**config.mk**
```make
export PLATFORM = ihp-sg13g2
export DESIGN_NAME = f_fetch_pc
export DESIGN_NICKNAME = d
export VERILOG_FILES = /design/src/rtl/f_fetch_pc.sv
export SDC_FILE = /design/constraint.sdc
export NUM_CORES = 1
export LEC_CHECK = 0
export ABC_AREA = 1
export CORE_UTILIZATION = 67
export CTS_CLUSTER_DIAMETER = 80
export DETAILED_ROUTE_END_ITERATION = 6
export DONT_BUFFER_PORTS = 1
export GPL_TIMING_DRIVEN = 1
export PLACE_DENSITY = 0.9
export SYNTH_ARGS = -nofsm -noshare
export SYNTH_HDL_FRONTEND = slang
export SYNTH_SLANG_ARGS = --single-unit
```
**constraint.sdc**
```tcl
create_clock -name clk -period 5.5 [get_ports clk]
set_input_delay 0.275 -clock clk [delete_from_list [all_inputs] [get_ports clk]]
set_output_delay 0.275 -clock clk [all_outputs]
set_load 0.005 [all_outputs]
```
**src/rtl/f_fetch_pc.sv**
```systemverilog
// Fetch-stage PC register and instruction-memory request sequencer.
// Holds one fetched instruction for F/D and tracks branch redirects that arrive ahead of their delay slot.
module f_fetch_pc #(
  parameter logic [31:0] RESET_PC = 32'h0000_3000,
  parameter logic [31:0] EXC_PC   = 32'h0000_4180,
  parameter logic [31:0] IM_LO    = 32'h0000_3000,
  parameter logic [31:0] IM_HI    = 32'h0000_6FFF
) (
  input  logic        clk,
  input  logic        reset_n,
  input  logic        stall,
  input  logic        d_redirect,
  input  logic [31:0] npc,
  input  logic        exc_flush,
  input  logic        eret,
  input  logic [31:0] epc,
  output logic        im_req,
  output logic [31:0] im_addr,
  input  logic        im_gnt,
  input  logic        im_rvalid,
  input  logic [31:0] im_rdata,
  output logic        f_valid,
  output logic [31:0] f_pc,
  output logic [31:0] f_instr,
  output logic        f_adel
);

  typedef enum logic [1:0] {S_REQ, S_WAIT, S_HOLD, S_KILL} state_t;

  state_t      r_state;
  logic [31:0] r_pc;
  logic [31:0] r_pend_pc;
  logic        r_pend_v;
  logic        r_f_valid;
  logic [31:0] r_f_pc;
  logic [31:0] r_f_instr;
  logic        r_f_adel;

  logic        w_legal;
  logic        w_flush;
  logic [31:0] w_flush_pc;
  logic        w_req_state;
  logic        w_granted;
  logic        w_consume;
  logic [31:0] w_next_pc;

  assign w_legal     = (r_pc[1:0] == 2'b00) && (r_pc >= IM_LO) && (r_pc <= IM_HI);
  assign w_flush     = exc_flush | eret;
  assign w_flush_pc  = exc_flush ? EXC_PC : epc;
  assign w_req_state = reset_n && (r_state == S_REQ) && w_legal;
  assign w_granted   = w_req_state && im_gnt;
  assign w_consume   = (r_state == S_HOLD) && !stall && !w_flush;
  assign w_next_pc   = d_redirect ? npc : (r_pend_v ? r_pend_pc : r_pc + 32'd4);

  // A flush withdraws the request unless the memory already granted it this cycle.
  assign im_req  = w_req_state && (!w_flush || im_gnt);
  assign im_addr = r_pc;
  assign f_valid = r_f_valid;
  assign f_pc    = r_f_pc;
  assign f_instr = r_f_instr;
  assign f_adel  = r_f_adel;

  always_ff @(posedge clk or negedge reset_n) begin
    if (!reset_n) begin
      r_state   <= S_REQ;
      r_pc      <= RESET_PC;
      r_pend_pc <= 32'd0;
      r_pend_v  <= 1'b0;
      r_f_valid <= 1'b0;
      r_f_pc    <= RESET_PC;
      r_f_instr <= 32'd0;
      r_f_adel  <= 1'b0;
    end else if (w_flush) begin
      r_pc      <= w_flush_pc;
      r_pend_v  <= 1'b0;
      r_f_valid <= 1'b0;
      // A response landing in the flush cycle itself already settles the outstanding request.
      case (r_state)
        S_REQ:   r_state <= w_granted ? S_KILL : S_REQ;
        S_WAIT:  r_state <= im_rvalid ? S_REQ : S_KILL;
        S_KILL:  r_state <= im_rvalid ? S_REQ : S_KILL;
        default: r_state <= S_REQ;
      endcase
    end else begin
      if (w_consume) begin
        r_pend_v <= 1'b0;
      end else if (d_redirect) begin
        r_pend_v  <= 1'b1;
        r_pend_pc <= npc;
      end
      case (r_state)
        S_REQ: begin
          if (!w_legal) begin
            r_state   <= S_HOLD;
            r_f_valid <= 1'b1;
            r_f_pc    <= r_pc;
            r_f_instr <= 32'd0;
            r_f_adel  <= 1'b1;
          end else if (w_granted) begin
            r_state <= S_WAIT;
          end
        end
        S_WAIT: begin
          if (im_rvalid) begin
            r_state   <= S_HOLD;
            r_f_valid <= 1'b1;
            r_f_pc    <= r_pc;
            r_f_instr <= im_rdata;
            r_f_adel  <= 1'b0;
          end
        end
        S_HOLD: begin
          if (!stall) begin
            r_pc      <= w_next_pc;
            r_state   <= S_REQ;
            r_f_valid <= 1'b0;
          end
        end
        default: begin
          if (im_rvalid) r_state <= S_REQ;
        end
      endcase
    end
  end

endmodule

```
**ihp-sg13g2_excerpts/config.mk**
```make
# From ihp-sg13g2/config.mk (excerpt)
# A value set with ?= is a default, which the design's own settings replace.
export DONT_USE_CELLS += \
sg13g2_lgcp_1 \
sg13g2_sighold \
sg13g2_slgcp_1 \
sg13g2_dfrbp_2
export MIN_ROUTING_LAYER    ?= Metal2
export MAX_ROUTING_LAYER    ?= Metal5
```
**ihp-sg13g2_excerpts/tech.lef**
```lef
# From ihp-sg13g2/lef/sg13g2_tech.lef (excerpt)
LAYER Metal1
  TYPE ROUTING ;
  DIRECTION HORIZONTAL ;
  PITCH 0.42 ;
  WIDTH 0.16 ;
END Metal1
LAYER Metal2
  TYPE ROUTING ;
  DIRECTION VERTICAL ;
  PITCH 0.48 ;
  WIDTH 0.20 ;
END Metal2
LAYER Metal3
  TYPE ROUTING ;
  DIRECTION HORIZONTAL ;
  PITCH 0.42 ;
  WIDTH 0.20 ;
END Metal3
LAYER Metal4
  TYPE ROUTING ;
  DIRECTION VERTICAL ;
  PITCH 0.48 ;
  WIDTH 0.20 ;
END Metal4
LAYER Metal5
  TYPE ROUTING ;
  DIRECTION HORIZONTAL ;
  PITCH 0.42 ;
  WIDTH 0.20 ;
END Metal5
# From ihp-sg13g2/lef/sg13g2_stdcell.lef (excerpt)
SITE CoreSite
  CLASS CORE ;
  SIZE 0.48 BY 3.78 ;
END CoreSite
```
**ihp-sg13g2_excerpts/setRC.tcl**
```tcl
# From ihp-sg13g2/setRC.tcl (excerpt)
# Resistance in kohm and capacitance in pF, per um of wire. Final timing uses extracted values instead.
set_layer_rc -layer Metal2 -resistance 2.53519E-03 -capacitance 1.69121E-04
set_layer_rc -layer Metal3 -resistance 1.54329E-03 -capacitance 1.82832E-04
set_layer_rc -layer Metal4 -resistance 6.31424E-04 -capacitance 1.66454E-04
set_layer_rc -layer Metal5 -resistance 6.84051E-04 -capacitance 8.57431E-05
set_wire_rc -signal -resistance 2.07259E-03 -capacitance 1.73072E-04
set_wire_rc -clock -resistance 2.48603E-03 -capacitance 1.44812E-04
```
**ihp-sg13g2_excerpts/cells.lib**
```liberty
/* An excerpt, not the whole library; the values are those that the flow read. Cells: for some kinds
   of gate, the type with the most instances after synthesis of the first run. It also covers part
   of the worst setup path after synthesis of the first run. Some of that path's arcs have their
   delay table, with only the index points near the path's slews and loads. Everything else is left
   out. */
/* ihp-sg13g2/lib/sg13g2_stdcell_typ_1p20V_25C.lib */
library (sg13g2_stdcell_typ_1p20V_25C) {
  delay_model : table_lookup;
  capacitive_load_unit (1,pf);
  leakage_power_unit : "1pW";
  time_unit : "1ns";
  voltage_unit : "1V";
  nom_temperature : 25;
  nom_voltage : 1.2;
  operating_conditions (sg13g2_stdcell_typ_1p20V_25C) {
    process : 1;
    temperature : 25;
    voltage : 1.2;
  }
  lu_table_template (TIMING_DELAY_7x7ds1) {
    variable_1 : input_net_transition;
    variable_2 : total_output_net_capacitance;
  }
  cell (sg13g2_a21oi_1) {
    area : 9.072;
    cell_leakage_power : 114.477;
    pin (Y) {
      direction : "output";
      function : "!((A1*A2)+B1)";
      max_capacitance : 0.3;
    }
    pin (A1) {
      direction : "input";
      capacitance : 0.00301392;
      rise_capacitance : 0.00298592;
      fall_capacitance : 0.00304192;
    }
    pin (A2) {
      direction : "input";
      capacitance : 0.00304949;
      rise_capacitance : 0.00309582;
      fall_capacitance : 0.00300316;
    }
    pin (B1) {
      direction : "input";
      capacitance : 0.00287829;
      rise_capacitance : 0.0029488;
      fall_capacitance : 0.00280779;
    }
  }
  cell (sg13g2_dfrbpq_1) {
    area : 48.9888;
    cell_leakage_power : 510.516;
    pin (Q) {
      direction : "output";
      function : "IQ";
      max_capacitance : 0.3;
      timing () {
        related_pin : "CLK";
        timing_sense : non_unate;
        timing_type : rising_edge;
        cell_rise (TIMING_DELAY_7x7ds1) {
          index_1 ("0.0186, 0.0966");
          index_2 ("0.001, 0.0234");
          values ( \
            "0.156312, 0.221556", \
            "0.193883, 0.259702" \
          );
        }
      }
    }
    pin (CLK) {
      direction : "input";
      capacitance : 0.00276968;
      rise_capacitance : 0.00296935;
      fall_capacitance : 0.00253673;
    }
    pin (D) {
      direction : "input";
      capacitance : 0.00141962;
      rise_capacitance : 0.00140953;
      fall_capacitance : 0.00142972;
    }
    pin (RESET_B) {
      direction : "input";
      capacitance : 0.00508666;
      rise_capacitance : 0.00509659;
      fall_capacitance : 0.00507838;
    }
    ff (IQ,IQN) {
      clear : "RESET_B'";
      clocked_on : "CLK";
      next_state : "D";
    }
  }
  cell (sg13g2_inv_1) {
    area : 5.4432;
    cell_leakage_power : 63.0032;
    pin (Y) {
      direction : "output";
      function : "!(A)";
      max_capacitance : 0.3;
    }
    pin (A) {
      direction : "input";
      capacitance : 0.00286745;
      rise_capacitance : 0.0029192;
      fall_capacitance : 0.00281571;
    }
  }
  cell (sg13g2_nand2_2) {
    area : 10.8864;
    pin (Y) {
      direction : "output";
      function : "!(A*B)";
      max_capacitance : 0.6;
      timing () {
        related_pin : "A";
        timing_sense : negative_unate;
        timing_type : combinational;
        cell_rise (TIMING_DELAY_7x7ds1) {
          index_1 ("0.0186, 0.0966");
          index_2 ("0.001, 0.0468, 0.078");
          values ( \
            "0.0204448, 0.0866931, 0.130066", \
            "0.0389719, 0.129352, 0.17423" \
          );
        }
      }
      timing () {
        related_pin : "B";
        timing_sense : negative_unate;
        timing_type : combinational;
        cell_fall (TIMING_DELAY_7x7ds1) {
          index_1 ("0.0186, 0.0966, 0.174");
          index_2 ("0.001, 0.0468");
          values ( \
            "0.0335398, 0.133185", \
            "0.0573555, 0.170153", \
            "0.0707263, 0.201703" \
          );
        }
      }
    }
    pin (A) {
      direction : "input";
      capacitance : 0.00559162;
      rise_capacitance : 0.00568422;
      fall_capacitance : 0.00549903;
    }
    pin (B) {
      direction : "input";
      capacitance : 0.00571313;
      rise_capacitance : 0.00595231;
      fall_capacitance : 0.00547395;
    }
  }
  cell (sg13g2_nand3_1) {
    area : 9.072;
    cell_leakage_power : 87.1848;
    pin (Y) {
      direction : "output";
      function : "!(A*B*C)";
      max_capacitance : 0.3;
    }
    pin (A) {
      direction : "input";
      capacitance : 0.00287977;
      rise_capacitance : 0.00291574;
      fall_capacitance : 0.0028438;
    }
    pin (B) {
      direction : "input";
      capacitance : 0.00300949;
      rise_capacitance : 0.00311491;
      fall_capacitance : 0.00290407;
    }
    pin (C) {
      direction : "input";
      capacitance : 0.00297917;
      rise_capacitance : 0.00310025;
      fall_capacitance : 0.00285809;
    }
  }
  cell (sg13g2_nand4_1) {
    area : 10.8864;
    pin (Y) {
      direction : "output";
      function : "!(A*B*C*D)";
      max_capacitance : 0.3;
      timing () {
        related_pin : "A";
        timing_sense : negative_unate;
        timing_type : combinational;
        cell_fall (TIMING_DELAY_7x7ds1) {
          index_1 ("0.0186, 0.0966, 0.174");
          index_2 ("0.001, 0.0234");
          values ( \
            "0.0571422, 0.23621", \
            "0.0832838, 0.269501", \
            "0.101703, 0.302745" \
          );
        }
      }
    }
    pin (A) {
      direction : "input";
      capacitance : 0.00287103;
      rise_capacitance : 0.00290247;
      fall_capacitance : 0.00283958;
    }
    pin (B) {
      direction : "input";
      capacitance : 0.00301034;
      rise_capacitance : 0.00310698;
      fall_capacitance : 0.00291369;
    }
    pin (C) {
      direction : "input";
      capacitance : 0.00302907;
      rise_capacitance : 0.00313842;
      fall_capacitance : 0.00291972;
    }
    pin (D) {
      direction : "input";
      capacitance : 0.00299934;
      rise_capacitance : 0.00312127;
      fall_capacitance : 0.00287742;
    }
  }
  cell (sg13g2_nor3_2) {
    area : 16.3296;
    pin (Y) {
      direction : "output";
      function : "!(A+B+C)";
      max_capacitance : 0.6;
      timing () {
        related_pin : "C";
        timing_sense : negative_unate;
        timing_type : combinational;
        cell_rise (TIMING_DELAY_7x7ds1) {
          index_1 ("0.0186, 0.0966, 0.174, 0.3294");
          index_2 ("0.001, 0.0468");
          values ( \
            "0.0462979, 0.253526", \
            "0.0695274, 0.282839", \
            "0.0837911, 0.313448", \
            "0.103388, 0.372808" \
          );
        }
      }
    }
    pin (A) {
      direction : "input";
      capacitance : 0.00575969;
      rise_capacitance : 0.00569391;
      fall_capacitance : 0.00582547;
    }
    pin (B) {
      direction : "input";
      capacitance : 0.0057518;
      rise_capacitance : 0.00575015;
      fall_capacitance : 0.00575344;
    }
    pin (C) {
      direction : "input";
      capacitance : 0.00557185;
      rise_capacitance : 0.00574315;
      fall_capacitance : 0.00540054;
    }
  }
}
```
# Yosys cells after proc, flatten, opt, wreduce, memory -nomap -nowiden
# Cells that the tools add are included.
[totals]
ff_bits = 133
latch_bits = 0
ram_bits = 0
romBits = 0
in_bits = 104
memories = 0
[op_classes]
n_addsub = 1
multipliers = 0
div_mod_pow = 0
magnitude_cmp = 2
n_eq_ne = 10
shifts = 0
n_mux = 32
bitwise = 3
n_reduce_logical = 24
[op_table]
columns = ["op", "n"]
rows = [
  ["$mux W32", 10],
  ["$pmux W32 S2", 2],
  ["$add A32 B3 Y32 const B", 1],
  ["$ge A32 B14 Y1 const B", 1],
  ["$le A32 B15 Y1 const B", 1],
  ["$mux W2", 8],
  ["$reduce_and A4 Y1", 3],
  ["$ne A3 B3 Y1 const B", 3],
  ["$logic_and A1 B1 Y1", 8],
  ["$mux W1", 8],
  ["$reduce_bool A4 Y1", 2],
  ["$pmux W2 S3", 1],
  ["$eq A2 B2 Y1 const B", 2],
  ["$logic_not A2 Y1", 2],
  ["$ne A2 B2 Y1 const B", 2],
  ["$ne A4 B4 Y1 const B", 1],
  ["$pmux W2 S2", 1],
  ["$reduce_bool A2 Y1", 2],
  ["$pmux W1 S3", 1],
  ["$reduce_and A3 Y1", 1],
  ["$reduce_bool A3 Y1", 1],
  ["$eq A2 B1 Y1 const B", 1],
  ["$logic_not A1 Y1", 2],
  ["$ne A2 B1 Y1 const B", 1],
  ["other kinds (6)", 7],
]

# Depth between registers and ports, before layout
# Gate-level depths: netlist of the first run.
[logic_depth]
ltp_word = 9
mapped_depth = 16

# Least setup slack after synthesis of the first run
# OpenSTA, ideal clock, no wires.
[synth_path]
path_kind = "reg2reg"
start = "reg r_pc[3] (netlist: im_addr[3])"
end = "reg r_pc[31] (netlist: im_addr[31])"
setup_ns = 0.116
arrival_time_ns = 1.910
path_slack_ns = 3.474
path_stages_with_launch = 17
cell_sequence = "dfrbpq_1 nand2_2 nor3_2 nand4_1 nor3_2 nand4_1 nor3_2 nand4_1 nor3_2 nand4_1 nor3_2 nand3_1 nand2_1 nand3_1 nand2_1 nand2_2 nand2_2"
[synth_between]
elab_chain_len = 6
[synth_rtl]
columns = ["element", "line_no", "source"]
rows = [
  ["from (decl)", "31", "logic [31:0] r_pc;"],
  ["from (signal assigned)", "74", "r_pc <= w_flush_pc;"],
  ["from (signal assigned)", "114", "r_pc <= w_next_pc;"],
  ["$add A32 B3 Y32", "53", "assign w_next_pc = d_redirect ? npc : (r_pend_v ? r_pend_pc : r_pc + 32'd4);"],
  ["$mux W32 (2 in series)", "53", ""],
  ["$mux W32", "113", "if (!stall) begin"],
  ["$mux W32", "91", "case (r_state)"],
  ["$mux W32", "73", "end else if (w_flush) begin"],
]
# Every way passes these cells. The select of a mux whose other input is x is not followed.
# A chain may end at the register's enable or synchronous reset.

# Worst setup path after layout of the first run
# Ends and elaborated chain as after synthesis.

# Cells and area after synthesis of the first run, for the excerpt's cell types
[synth_cells_by_type]
columns = ["cell_type", "n", "total_area_um2"]
rows = [
  ["dfrbpq_1", 133, 6515.5],
  ["inv_1", 82, 446.3],
  ["nand3_1", 79, 716.7],
  ["a21oi_1", 63, 571.5],
  ["nand4_1", 9, 98.0],
  ["nor3_2", 5, 81.6],
  ["nand2_2", 3, 32.7],
  ["types not in the excerpt (18)", 339, 3331.6],
  ["total", 713, 11793.9],
]

# Worst setup path after synthesis of the first run, arc by arc
# OpenSTA, ideal clock, no wires.
[synth_launch]
path_kind = "reg2reg"
launch_clk_at_ns = 0.0000
[synth_arcs]
columns = ["cell_type", "arc", "edge_in_out", "in_slew_ns", "load_pF", "arc_delay_ns", "out_arrival_ns"]
rows = [
  ["dfrbpq_1", "CLK -> Q", "rise -> rise", 0.0000, 0.0139, 0.1848, 0.1848],
  ["nand2_2", "B -> Y", "rise -> fall", 0.0666, 0.0140, 0.0786, 0.2634],
  ["nor3_2", "C -> Y", "fall -> rise", 0.0604, 0.0058, 0.0809, 0.3443],
  ["nand4_1", "A -> Y", "rise -> fall", 0.0790, 0.0140, 0.1845, 0.5288],
  ["nor3_2", "C -> Y", "fall -> rise", 0.1901, 0.0058, 0.1104, 0.6392],
  ["nand4_1", "A -> Y", "rise -> fall", 0.0982, 0.0140, 0.1919, 0.8311],
  ["nor3_2", "C -> Y", "fall -> rise", 0.1916, 0.0058, 0.1107, 0.9417],
  ["nand4_1", "A -> Y", "rise -> fall", 0.0984, 0.0140, 0.1919, 1.1337],
  ["nor3_2", "C -> Y", "fall -> rise", 0.1916, 0.0029, 0.0957, 1.2294],
  ["nand4_1", "A -> Y", "rise -> fall", 0.0818, 0.0140, 0.1853, 1.4147],
  ["nor3_2", "C -> Y", "fall -> rise", 0.1900, 0.0140, 0.1521, 1.5668],
  ["nand3_1", "A -> Y", "rise -> fall", 0.1444, 0.0058, 0.1132, 1.6801],
  ["nand2_1", "A -> Y", "fall -> rise", 0.0914, 0.0029, 0.0495, 1.7296],
  ["nand3_1", "A -> Y", "rise -> fall", 0.0375, 0.0028, 0.0616, 1.7911],
  ["nand2_1", "A -> Y", "fall -> rise", 0.0518, 0.0057, 0.0470, 1.8381],
  ["nand2_2", "A -> Y", "rise -> fall", 0.0454, 0.0055, 0.0455, 1.8837],
  ["nand2_2", "A -> Y", "fall -> rise", 0.0394, 0.0014, 0.0260, 1.9097],
]
[synth_capture]
arrival_time_ns = 1.9097
required_time_ns = 5.3835
path_slack_ns = 3.4738

==> flow_summary.yaml, run 1 <==
clock_tree:
  post_cts_resized: 0
  htree_levels: 5
  cts.sinks: 133
  cts.path.max_buffers: 3
  cts-root-buf: "buf_4"
  tritoncts: "done"
  cts_buffers: 49
  cts_hold_buf: 75
  cts_setup_buffers: 0
  clk_pin_slew_worst_paths_ps: 40
  clock_latency_ps: 430
place:
  hpwl_um: 20100
  place_area_um2: 11800
  dp.cells: 720
  numPortBuffers: 0
  dp_worst_setup_slack_ps: 2920
  place.gp.congestion: 0.574
global_routing:
  grt_pass1_wl_um: 45300
  grt_util_metal2: 0.365
  antenna_found_initial: 0
  grt_busiest_layer: "Metal2"
  grt_pass1_vias: 5945
  overflow: 0
  grtUsagemetal4: 0.0224
  grt_usage: 0.143
  grt_max_degree: 132
  use_metal3: 0.207
pwr:
  p_clk_frac: 0.294
  cellPowerDensity_nw_per_um2: 176
  netSwitchingFraction: 0.190
  peakVddDrop_mv: 3.57
  internal_power_mw: 1.99
  p_seq_frac: 0.620
  pwr-share-comb: 0.086
  leakage_nw: 307
  net-switching-power_mw: 0.468
  p_total_mw: 2.46
synth:
  yosysWarnings: 1
  yosysTopAreaCell: "dfrbpq_1"
  yosysTopAreaCellShare: 0.552
  ys_seq_area_frac: 0.552
  synthCells: 713
  synth.area.top_cells: "dfrbpq_1 (55%), nand3_1 (6.1%), mux2_1 (5.1%)"
  syn_avg_cell_area_um2: 16.5
  ys_ff_latch: 133
  synth_ff_type: "dfrbpq_1"
  syn_area_um2: 11800
  synth.distinct_cells: 25
  synth_fp_nets: 817
sta:
  fmax_mhz: 355
  worstMarginPinSlew_ps: 334
  setup_ws_ps: 2680
  relSlewSlack: 0.867
  hold_slack_ps: -27.4
  drv_fanout: 1
  fin_tns_setup_ps: 0
  drv_slew: 0
  finalClockSkew_ps: 13.3
  fin_crit_sh: 0.513
  finalSetupViolCount: 0
  finalHoldViolations: 11
  rsz0062_at_grt: "no"
  period_minus_slack_ps: 2820
route:
  vias_per_cell: 7.19
  routed_wl_um: 30400
  via_count: 6154
  drt-pass1-iter-count: 4
  first_iter_violations: 442
  drc: 0
  ant_nets: 0
  routedWlPerCell_um: 35.5
floorplanning:
  core-area_um2: 17000
  initial_core_util: 0.695
  die_width_um: 168
  design.portCount: 203
  n_tap_cell: 0
  chipHeight_um: 168
  num_rows: 34
  die_area_um2: 28100
worst_setup_path:
  arrival_ps: 3130
  reg2regPathDepth: 16
  critPathKind: "reg -> reg"
  crit_required_ps: 5810
  reg2reg_from: "im_addr[3]"
  worst_setup_path_end_kind: "register"
  crit_end: "im_addr[31]"
  cp_max_fo: 5
  startpoint_type: "register"
  rr_endpoint: "im_addr[31]"
  rrSetupSlack_ps: 2680
  startpoint: "im_addr[3]"
run:
  drv_cap: 0
finish:
  area_delta_synth_final_pct: 18.5
  antenna_cells: 0
  final_area_um2: 14000
  nets: 957
  layout_common_cells: "dfrbpq_1 (133), inv_1 (87), dlygate4sd3_1 (82)"
  drive_above_1_share: 0.0759
  finalNonFillerCells: 856
  layout_commonest_cell: "dfrbpq_1"
  fillers: 571
hold_path:
  hp-class: "in -> async"
outcome:
  violations: "negative hold slack, max-fanout violations"
  status: "finished with violations"
## critical path, stage by stage (launching register included)
cell      delay [ps]
dfrbpq_1         230
nand2_2          120
nor3_2           110
nand4_1          290
nor3_2           140
nand4_1          300
nor3_2           150
nand4_1          270
nor3_2           110
nand4_1          220
nor3_2           230
nand3_1          190
nand2_1           90
nand3_1          110
nand2_1           70
nand2_2           60
nand2_2           30
## cells by family (layout without fill, tap and decap cells)
family | after synthesis | after routing | share of synthesized area
DFF | 133 | 133 | 0.552
and+or+nand+nor | 240 | 240 | 0.173
AOI/OAI and AO/OA | 174 | 174 | 0.146
muxes | 33 | 33 | 0.0508
buffers and inverters | 133 | 276 | 0.0777
## cells in the mapped netlist, types with 3 or more instances
| library cell | count |
|---|---|
| inv_1 | 82 |
| dfrbpq_1 | 133 |
| a22oi_1 | 39 |
| a221oi_1 | 3 |
| nand2b_1 | 10 |
| nor2_1 | 50 |
| nand3b_1 | 3 |
| nand2_2 | 3 |
| buf_1 | 38 |
| buf_8 | 5 |
| mux2_1 | 33 |
| inv_2 | 5 |
| nand2_1 | 69 |
| nand3_1 | 79 |
| a21oi_1 | 63 |
| nand4_1 | 9 |
| o21ai_1 | 52 |
| a21o_1 | 17 |
| nor3_2 | 5 |
| nor3_1 | 6 |
## power by group through the flow
| stage | logic, mW | registers [mW] | clock network [mW] |
|---|---|---|---|
| after global routing | 0.231 | 1.54 | 0.766 |
| after global placement | 0.154 | 1.53 | 0 |
| after CTS | 0.199 | 1.53 | 0.710 |
| after detailed placement | 0.162 | 1.54 | 0 |
| final | 0.212 | 1.53 | 0.723 |
| after floorplan | 0.133 | 1.51 | 0 |
## worst min path at each step
stage	start	to	slack, ps	cells after the start
global placement	f_instr[5]	f_instr[5]	300	2
global route	epc[18]	im_addr[18]	-20	2
finish	reset_n	r_pend_pc[21]	-30	0
CTS	epc[4]	im_addr[4]	0.4	2
detailed placement	f_instr[30]	f_instr[30]	310	2
floorplan	f_valid	f_valid	280	2
## sequential cells by signal (all words and copies together) (netlist names)
register,count
f_instr,32
f_pc,32
f_valid,1
r_pend_pc,32
im_addr,32
r_state,2
r_pend_v,1
f_adel,1
## routing by layer
layer   share of wire  routed length [µm]  vias to the layer above
Metal3           0.43               13000                      354
Metal1              -                   -                     2825
Metal5        0.00023                   7                        -
Metal2           0.48               14700                     2973
Metal4          0.088                2690                        2
## cell type report
type,count,area [µm²],area share
inverters,88,494,0.0353
multi-input cells,447,4360,0.312
repair buffers,134,1720,0.123
clock buffers,49,856,0.0613
clock inverters,5,27.2,0.00195
flip-flops and latches,133,6520,0.466
## through the flow
step	util	hold WS (ps)
final	0.824	-27.4
after global routing	0.824	-16.2
after CTS	0.817	0.396
after detailed placement	0.693	309
after global placement	0.693	305
after floorplan	-	276
No activity file was read; power rests on OpenSTA's default activity.
==> run 2: changes to the inputs <==
Settings changed: ABC_AREA 1 to 0, CORE_UTILIZATION 67 to 57, PLACE_DENSITY 0.9 to 0.81.
Clock period 5.5 ns to 2.4 ns, I/O delays scaled along.
==> flow_summary.yaml, run 2 <==
outcome:
  status: "finished with violations"
  violations: "max-fanout violations"
pwr:
  internal_power_mw: 5.64
  leakage_nw: 537
  netSwitchingFraction: 0.186
  peakVddDrop_mv: 16.3
  p_clk_frac: 0.410
  pwr-share-comb: 0.085
  cellPowerDensity_nw_per_um2: 426
  p_seq_frac: 0.505
  net-switching-power_mw: 1.29
  p_total_mw: 6.93
synth:
  synth_comb_area_leader: "simple AND/OR/NAND/NOR gates"
  synth.distinct_cells: 32
  yosysWarnings: 1
  syn_area_um2: 13100
  synth_fp_nets: 820
  yosysMostFrequentCell: "dfrbpq_1"
  synth-simple-area-share: 0.168
  synth-xor-area-share: 0.0111
  syn_avg_cell_area_um2: 18.3
  synth_common_cells: "dfrbpq_1 (133), mux2_1 (98), o21ai_1 (53), buf_1 (44), and2_1 (43)"
  synth.area.top_cells: "dfrbpq_1 (50%), mux2_1 (14%), o21ai_1 (3.7%)"
  yosysTopAreaCell: "dfrbpq_1"
  ys_ff_latch: 133
  synthCells: 716
  synthMuxAreaShare: 0.136
  synth_compound_gate_area_share: 0.112
  synth_ff_type: "dfrbpq_1"
  yosysTopAreaCellShare: 0.497
  ys_seq_area_frac: 0.497
sta:
  hold_slack_ps: 7.31
  rsz0062_at_grt: "no"
  drv_fanout: 1
  fin_tns_setup_ps: 0
  finalClockSkew_ps: 7.90
  worstMarginPinSlew_ps: 474
  finalHoldViolations: 0
  period_minus_slack_ps: 2160
  fin_crit_sh: 0.899
  finalSetupViolCount: 0
  fmax_mhz: 464
  setup_ws_ps: 243
  relSlewSlack: 0.811
  drv_slew: 0
route:
  vias_per_cell: 7.60
  drc: 0
  metal2_length_um: 17600
  ant_nets: 0
  via_count: 6763
  dr.max_layer_used: "Metal5"
  metal4WireLength_um: 3750
  drt-pass1-iter-count: 5
  routed_wl_um: 36400
  routedWlPerCell_um: 40.9
  first_iter_violations: 681
  routed-wl-metal3_um: 14900
worst_setup_path:
  rrSetupSlack_ps: 240
  worst_setup_path_end_kind: "register"
  cp_max_fo: 8
  critPathKind: "reg -> reg"
  crit_required_ps: 2650
  startpoint_type: "register"
  arrival_ps: 2400
global_routing:
  grt_usage: 0.136
  grt_pass1_vias: 6402
  grt_max_degree: 64
  overflow: 0
  antenna_found_initial: 0
  grt_pass1_wl_um: 52100
floorplanning:
  core-area_um2: 22300
  n_tap_cell: 0
  num_rows: 39
  chipHeight_um: 187
  die_width_um: 187
  die_area_um2: 34800
  design.portCount: 203
  initial_core_util: 0.588
place:
  place.gp.congestion: 0.544
  numPortBuffers: 0
  hpwl_um: 23000
  dp_worst_setup_slack_ps: 581
clock_tree:
  cts_buffers: 49
  tritoncts: "done"
  post_cts_resized: 0
  clk_pin_slew_worst_paths_ps: 30
  clock_latency_ps: 370
  cts.sinks: 133
  htree_levels: 5
  cts.path.max_buffers: 3
  cts-root-buf: "buf_8"
finish:
  seqCellArea_um2: 6520
  drive_above_1_share: 0.0640
  multi_input_area_um2: 5590
  nets: 991
  layout_commonest_cell: "dfrbpq_1"
  layout_common_cells: "dfrbpq_1 (133), dlygate4sd3_1 (116), mux2_1 (98)"
  area_delta_synth_final_pct: 24.0
  antenna_cells: 0
  fillers: 853
hold_path:
  hp-class: "in -> reg"
run:
  drv_cap: 0
## run 2: critical path: stages (launching register included)
cell,delay [ps]
dfrbpq_1,230
nor2_1,180
buf_1,210
nand2_1,110
buf_1,220
a21oi_1,130
a21oi_1,50
dlygate4sd3_1,390
nor3_1,100
dlygate4sd3_1,410
## run 2: power by group through the flow
stage | Combinational, mW | Clock (mW) | Sequential (mW)
global placement | 0.381 | 0 | 3.51
floorplan | 0.379 | 0 | 3.44
detailed placement | 0.396 | 0 | 3.51
CTS | 0.557 | 2.80 | 3.51
global route | 0.632 | 2.94 | 3.53
finish | 0.589 | 2.84 | 3.50
## run 2: what timing repair did
| item | in CTS | in global routing |
|---|---|---|
| setup buffers | 0 | 0 |
| setup endpoints to repair | 0 | 0 |
| hold endpoints to repair | 160 | 0 |
| hold buffers | 116 | 0 |
## run 2: worst paths after layout
check,start,end,depth (start not counted)
max in group asynchronous,reset_n,f_instr[0],5
min,eret,im_addr[27],4
min in group asynchronous,reset_n,f_instr[17],2
max reg2reg,r_state[0],im_addr[4],9
min reg2reg,r_pend_pc[20],r_pend_pc[20],2
max,r_state[0],im_addr[4],9
## run 2: per-stage QoR
step	utilization	area, µm²	instances
6_report	0.729	16300	890
3_5_place_dp	0.567	12600	693
2_1_floorplan	-	13100	716
5_1_grt	0.729	16300	890
4_1_cts	0.720	16100	863
3_3_place_gp	0.567	12600	693
## run 2: kinds of logic after synthesis
group / count (synthesis)
compound gates: 140
xor+xnor: 10
buf+inv: 103
flops: 133
mux: 98
simple gates: 232
## run 2: layout make-up
| class | count | share of cell area |
|---|---|---|
| Multi-Input combinational cell | 480 | 0.344 |
| Clock buffer | 49 | 0.0925 |
| Clock inverter | 5 | 0.00167 |
| Timing Repair Buffer | 194 | 0.152 |
| Inverter | 29 | 0.00971 |
| Sequential cell | 133 | 0.401 |
## run 2: routing by layer
| layer | global-route usage | vias up |
|---|---|---|
| Metal5 | 0.00113 | - |
| Metal4 | 0.0133 | 29 |
| Metal3 | 0.194 | 528 |
| Metal2 | 0.353 | 3200 |
| Metal1 | - | 3006 |
==> run 3: changes to the inputs <==
==> constraint.sdc (replaced) <==
create_clock -name clk -period 2.4 [get_ports clk]
set_input_delay 0 -clock clk [delete_from_list [all_inputs] [get_ports clk]]
set_output_delay 0 -clock clk [all_outputs]
set_load 0.005 [all_outputs]
==> flow_summary.yaml, run 3 (same netlist as run 2, synthesis figures left out) <==
route:
  first_iter_violations: 720
  routedWlPerCell_um: 40.4
  routed_wl_um: 36200
  drt-pass1-iter-count: 5
  metal4WireLength_um: 3750
  metal2_length_um: 17600
  via_count: 6836
  vias_per_cell: 7.61
  drc: 0
  ant_nets: 0
  routed-wl-metal3_um: 14800
finish:
  area_delta_synth_final_pct: 26.7
  layout_common_cells: "dlygate4sd3_1 (141), dfrbpq_1 (133), mux2_1 (98)"
  layout_commonest_cell: "dlygate4sd3_1"
  nets: 999
  drive_above_1_share: 0.0657
  finalNonFillerCells: 898
  antenna_cells: 0
sta:
  period_minus_slack_ps: 2200
  finalSetupViolCount: 0
  finalClockSkew_ps: 10.7
  fmax_mhz: 454
  fin_crit_sh: 0.919
  relSlewSlack: 0.821
  finalHoldViolations: 0
  worstMarginPinSlew_ps: 449
  hold_slack_ps: 10.8
  rsz0062_at_grt: "no"
  fin_tns_setup_ps: 0
  setup_ws_ps: 195
  drv_slew: 0
  drv_fanout: 3
outcome:
  status: "finished with violations"
  violations: "max-fanout violations"
clock_tree:
  cts-root-buf: "buf_8"
  cts_buffers: 49
  htree_levels: 5
  clock_latency_ps: 370
  cts.sinks: 133
  tritoncts: "done"
  cts.path.max_buffers: 3
  clk_pin_slew_worst_paths_ps: 30
worst_setup_path:
  startpoint: "r_state[0]"
  arrival_ps: 2450
  critPathKind: "reg -> reg"
  worst_setup_path_end_kind: "register"
  crit_required_ps: 2650
  startpoint_type: "register"
  cp_max_fo: 8
  reg2reg_from: "r_state[0]"
place:
  hpwl_um: 23000
  place.gp.congestion: 0.544
  dp_worst_setup_slack_ps: 581
  numPortBuffers: 0
  dp.cells: 693
global_routing:
  grt_pass1_vias: 6542
  grt_max_degree: 136
  grt_pass1_wl_um: 52900
  antenna_found_initial: 0
  grt_usage: 0.137
  overflow: 0
floorplanning:
  num_rows: 39
  core-area_um2: 22300
  die_area_um2: 34800
  design.portCount: 203
  chipHeight_um: 187
  die_width_um: 187
  initial_core_util: 0.588
  n_tap_cell: 0
pwr:
  leakage_nw: 526
  p_total_mw: 6.99
  peakVddDrop_mv: 8.42
  cellPowerDensity_nw_per_um2: 421
hold_path:
  min_from: "d_redirect"
  hp-class: "in -> reg"
run:
  drv_cap: 0
run 3: timing repair:
item                      in CTS  in global routing
setup buffers                  0                  0
hold endpoints to repair     233                106
hold buffers                 140                  3
resized for setup              0                  0
run 3: final cells by class:
class / count / area, µm²
clock inverters: 5 / 27.2
repair buffers: 202 / 2830
multi-input cells: 480 / 5590
fillers: 813 / 5670
flip-flops and latches: 133 / 6520
inverters: 29 / 158
clock buffers: 49 / 1500
run 3: per-layer routing:
layer | track usage | up-vias | share of wire
Metal5 | 0.000410 | - | 0.0023
Metal3 | 0.191 | 540 | 0.41
Metal2 | 0.355 | 3258 | 0.48
Metal4 | 0.0193 | 14 | 0.10
Metal1 | - | 3024 | -
run 3: critical path: stages, from the launching register on:
cell	delay (ps)
dfrbpq_1	250
nor2_1	170
buf_1	210
nand2_1	140
buf_1	220
a21oi_1	130
a21oi_1	60
dlygate4sd3_1	410
nor3_1	90
dlygate4sd3_1	400
run 3: report_power, final:
part           switching (mW)  internal (mW)
clock                   0.867           1.98
sequential              0.166           3.33
combinational           0.273          0.372
total                    1.31           5.68
run 3: worst paths after layout:
kind / endpoint / slack [ps] / cells past startpoint
max: im_addr[4] / 200 / 9
min: im_addr[31] / 10 / 4
max reg2reg: im_addr[4] / 200 / 9
min reg2reg: r_pend_pc[20] / 300 / 2
max in group asynchronous: f_pc[10] / 1760 / 3
min in group asynchronous: im_addr[1] / 340 / 2
run 3: metrics by stage:
step           area [µm²]   util
2_1_floorplan       13100      -
3_3_place_gp        12600  0.567
3_5_place_dp        12600  0.567
4_1_cts             16500  0.738
5_1_grt             16600  0.745
6_report            16600  0.745
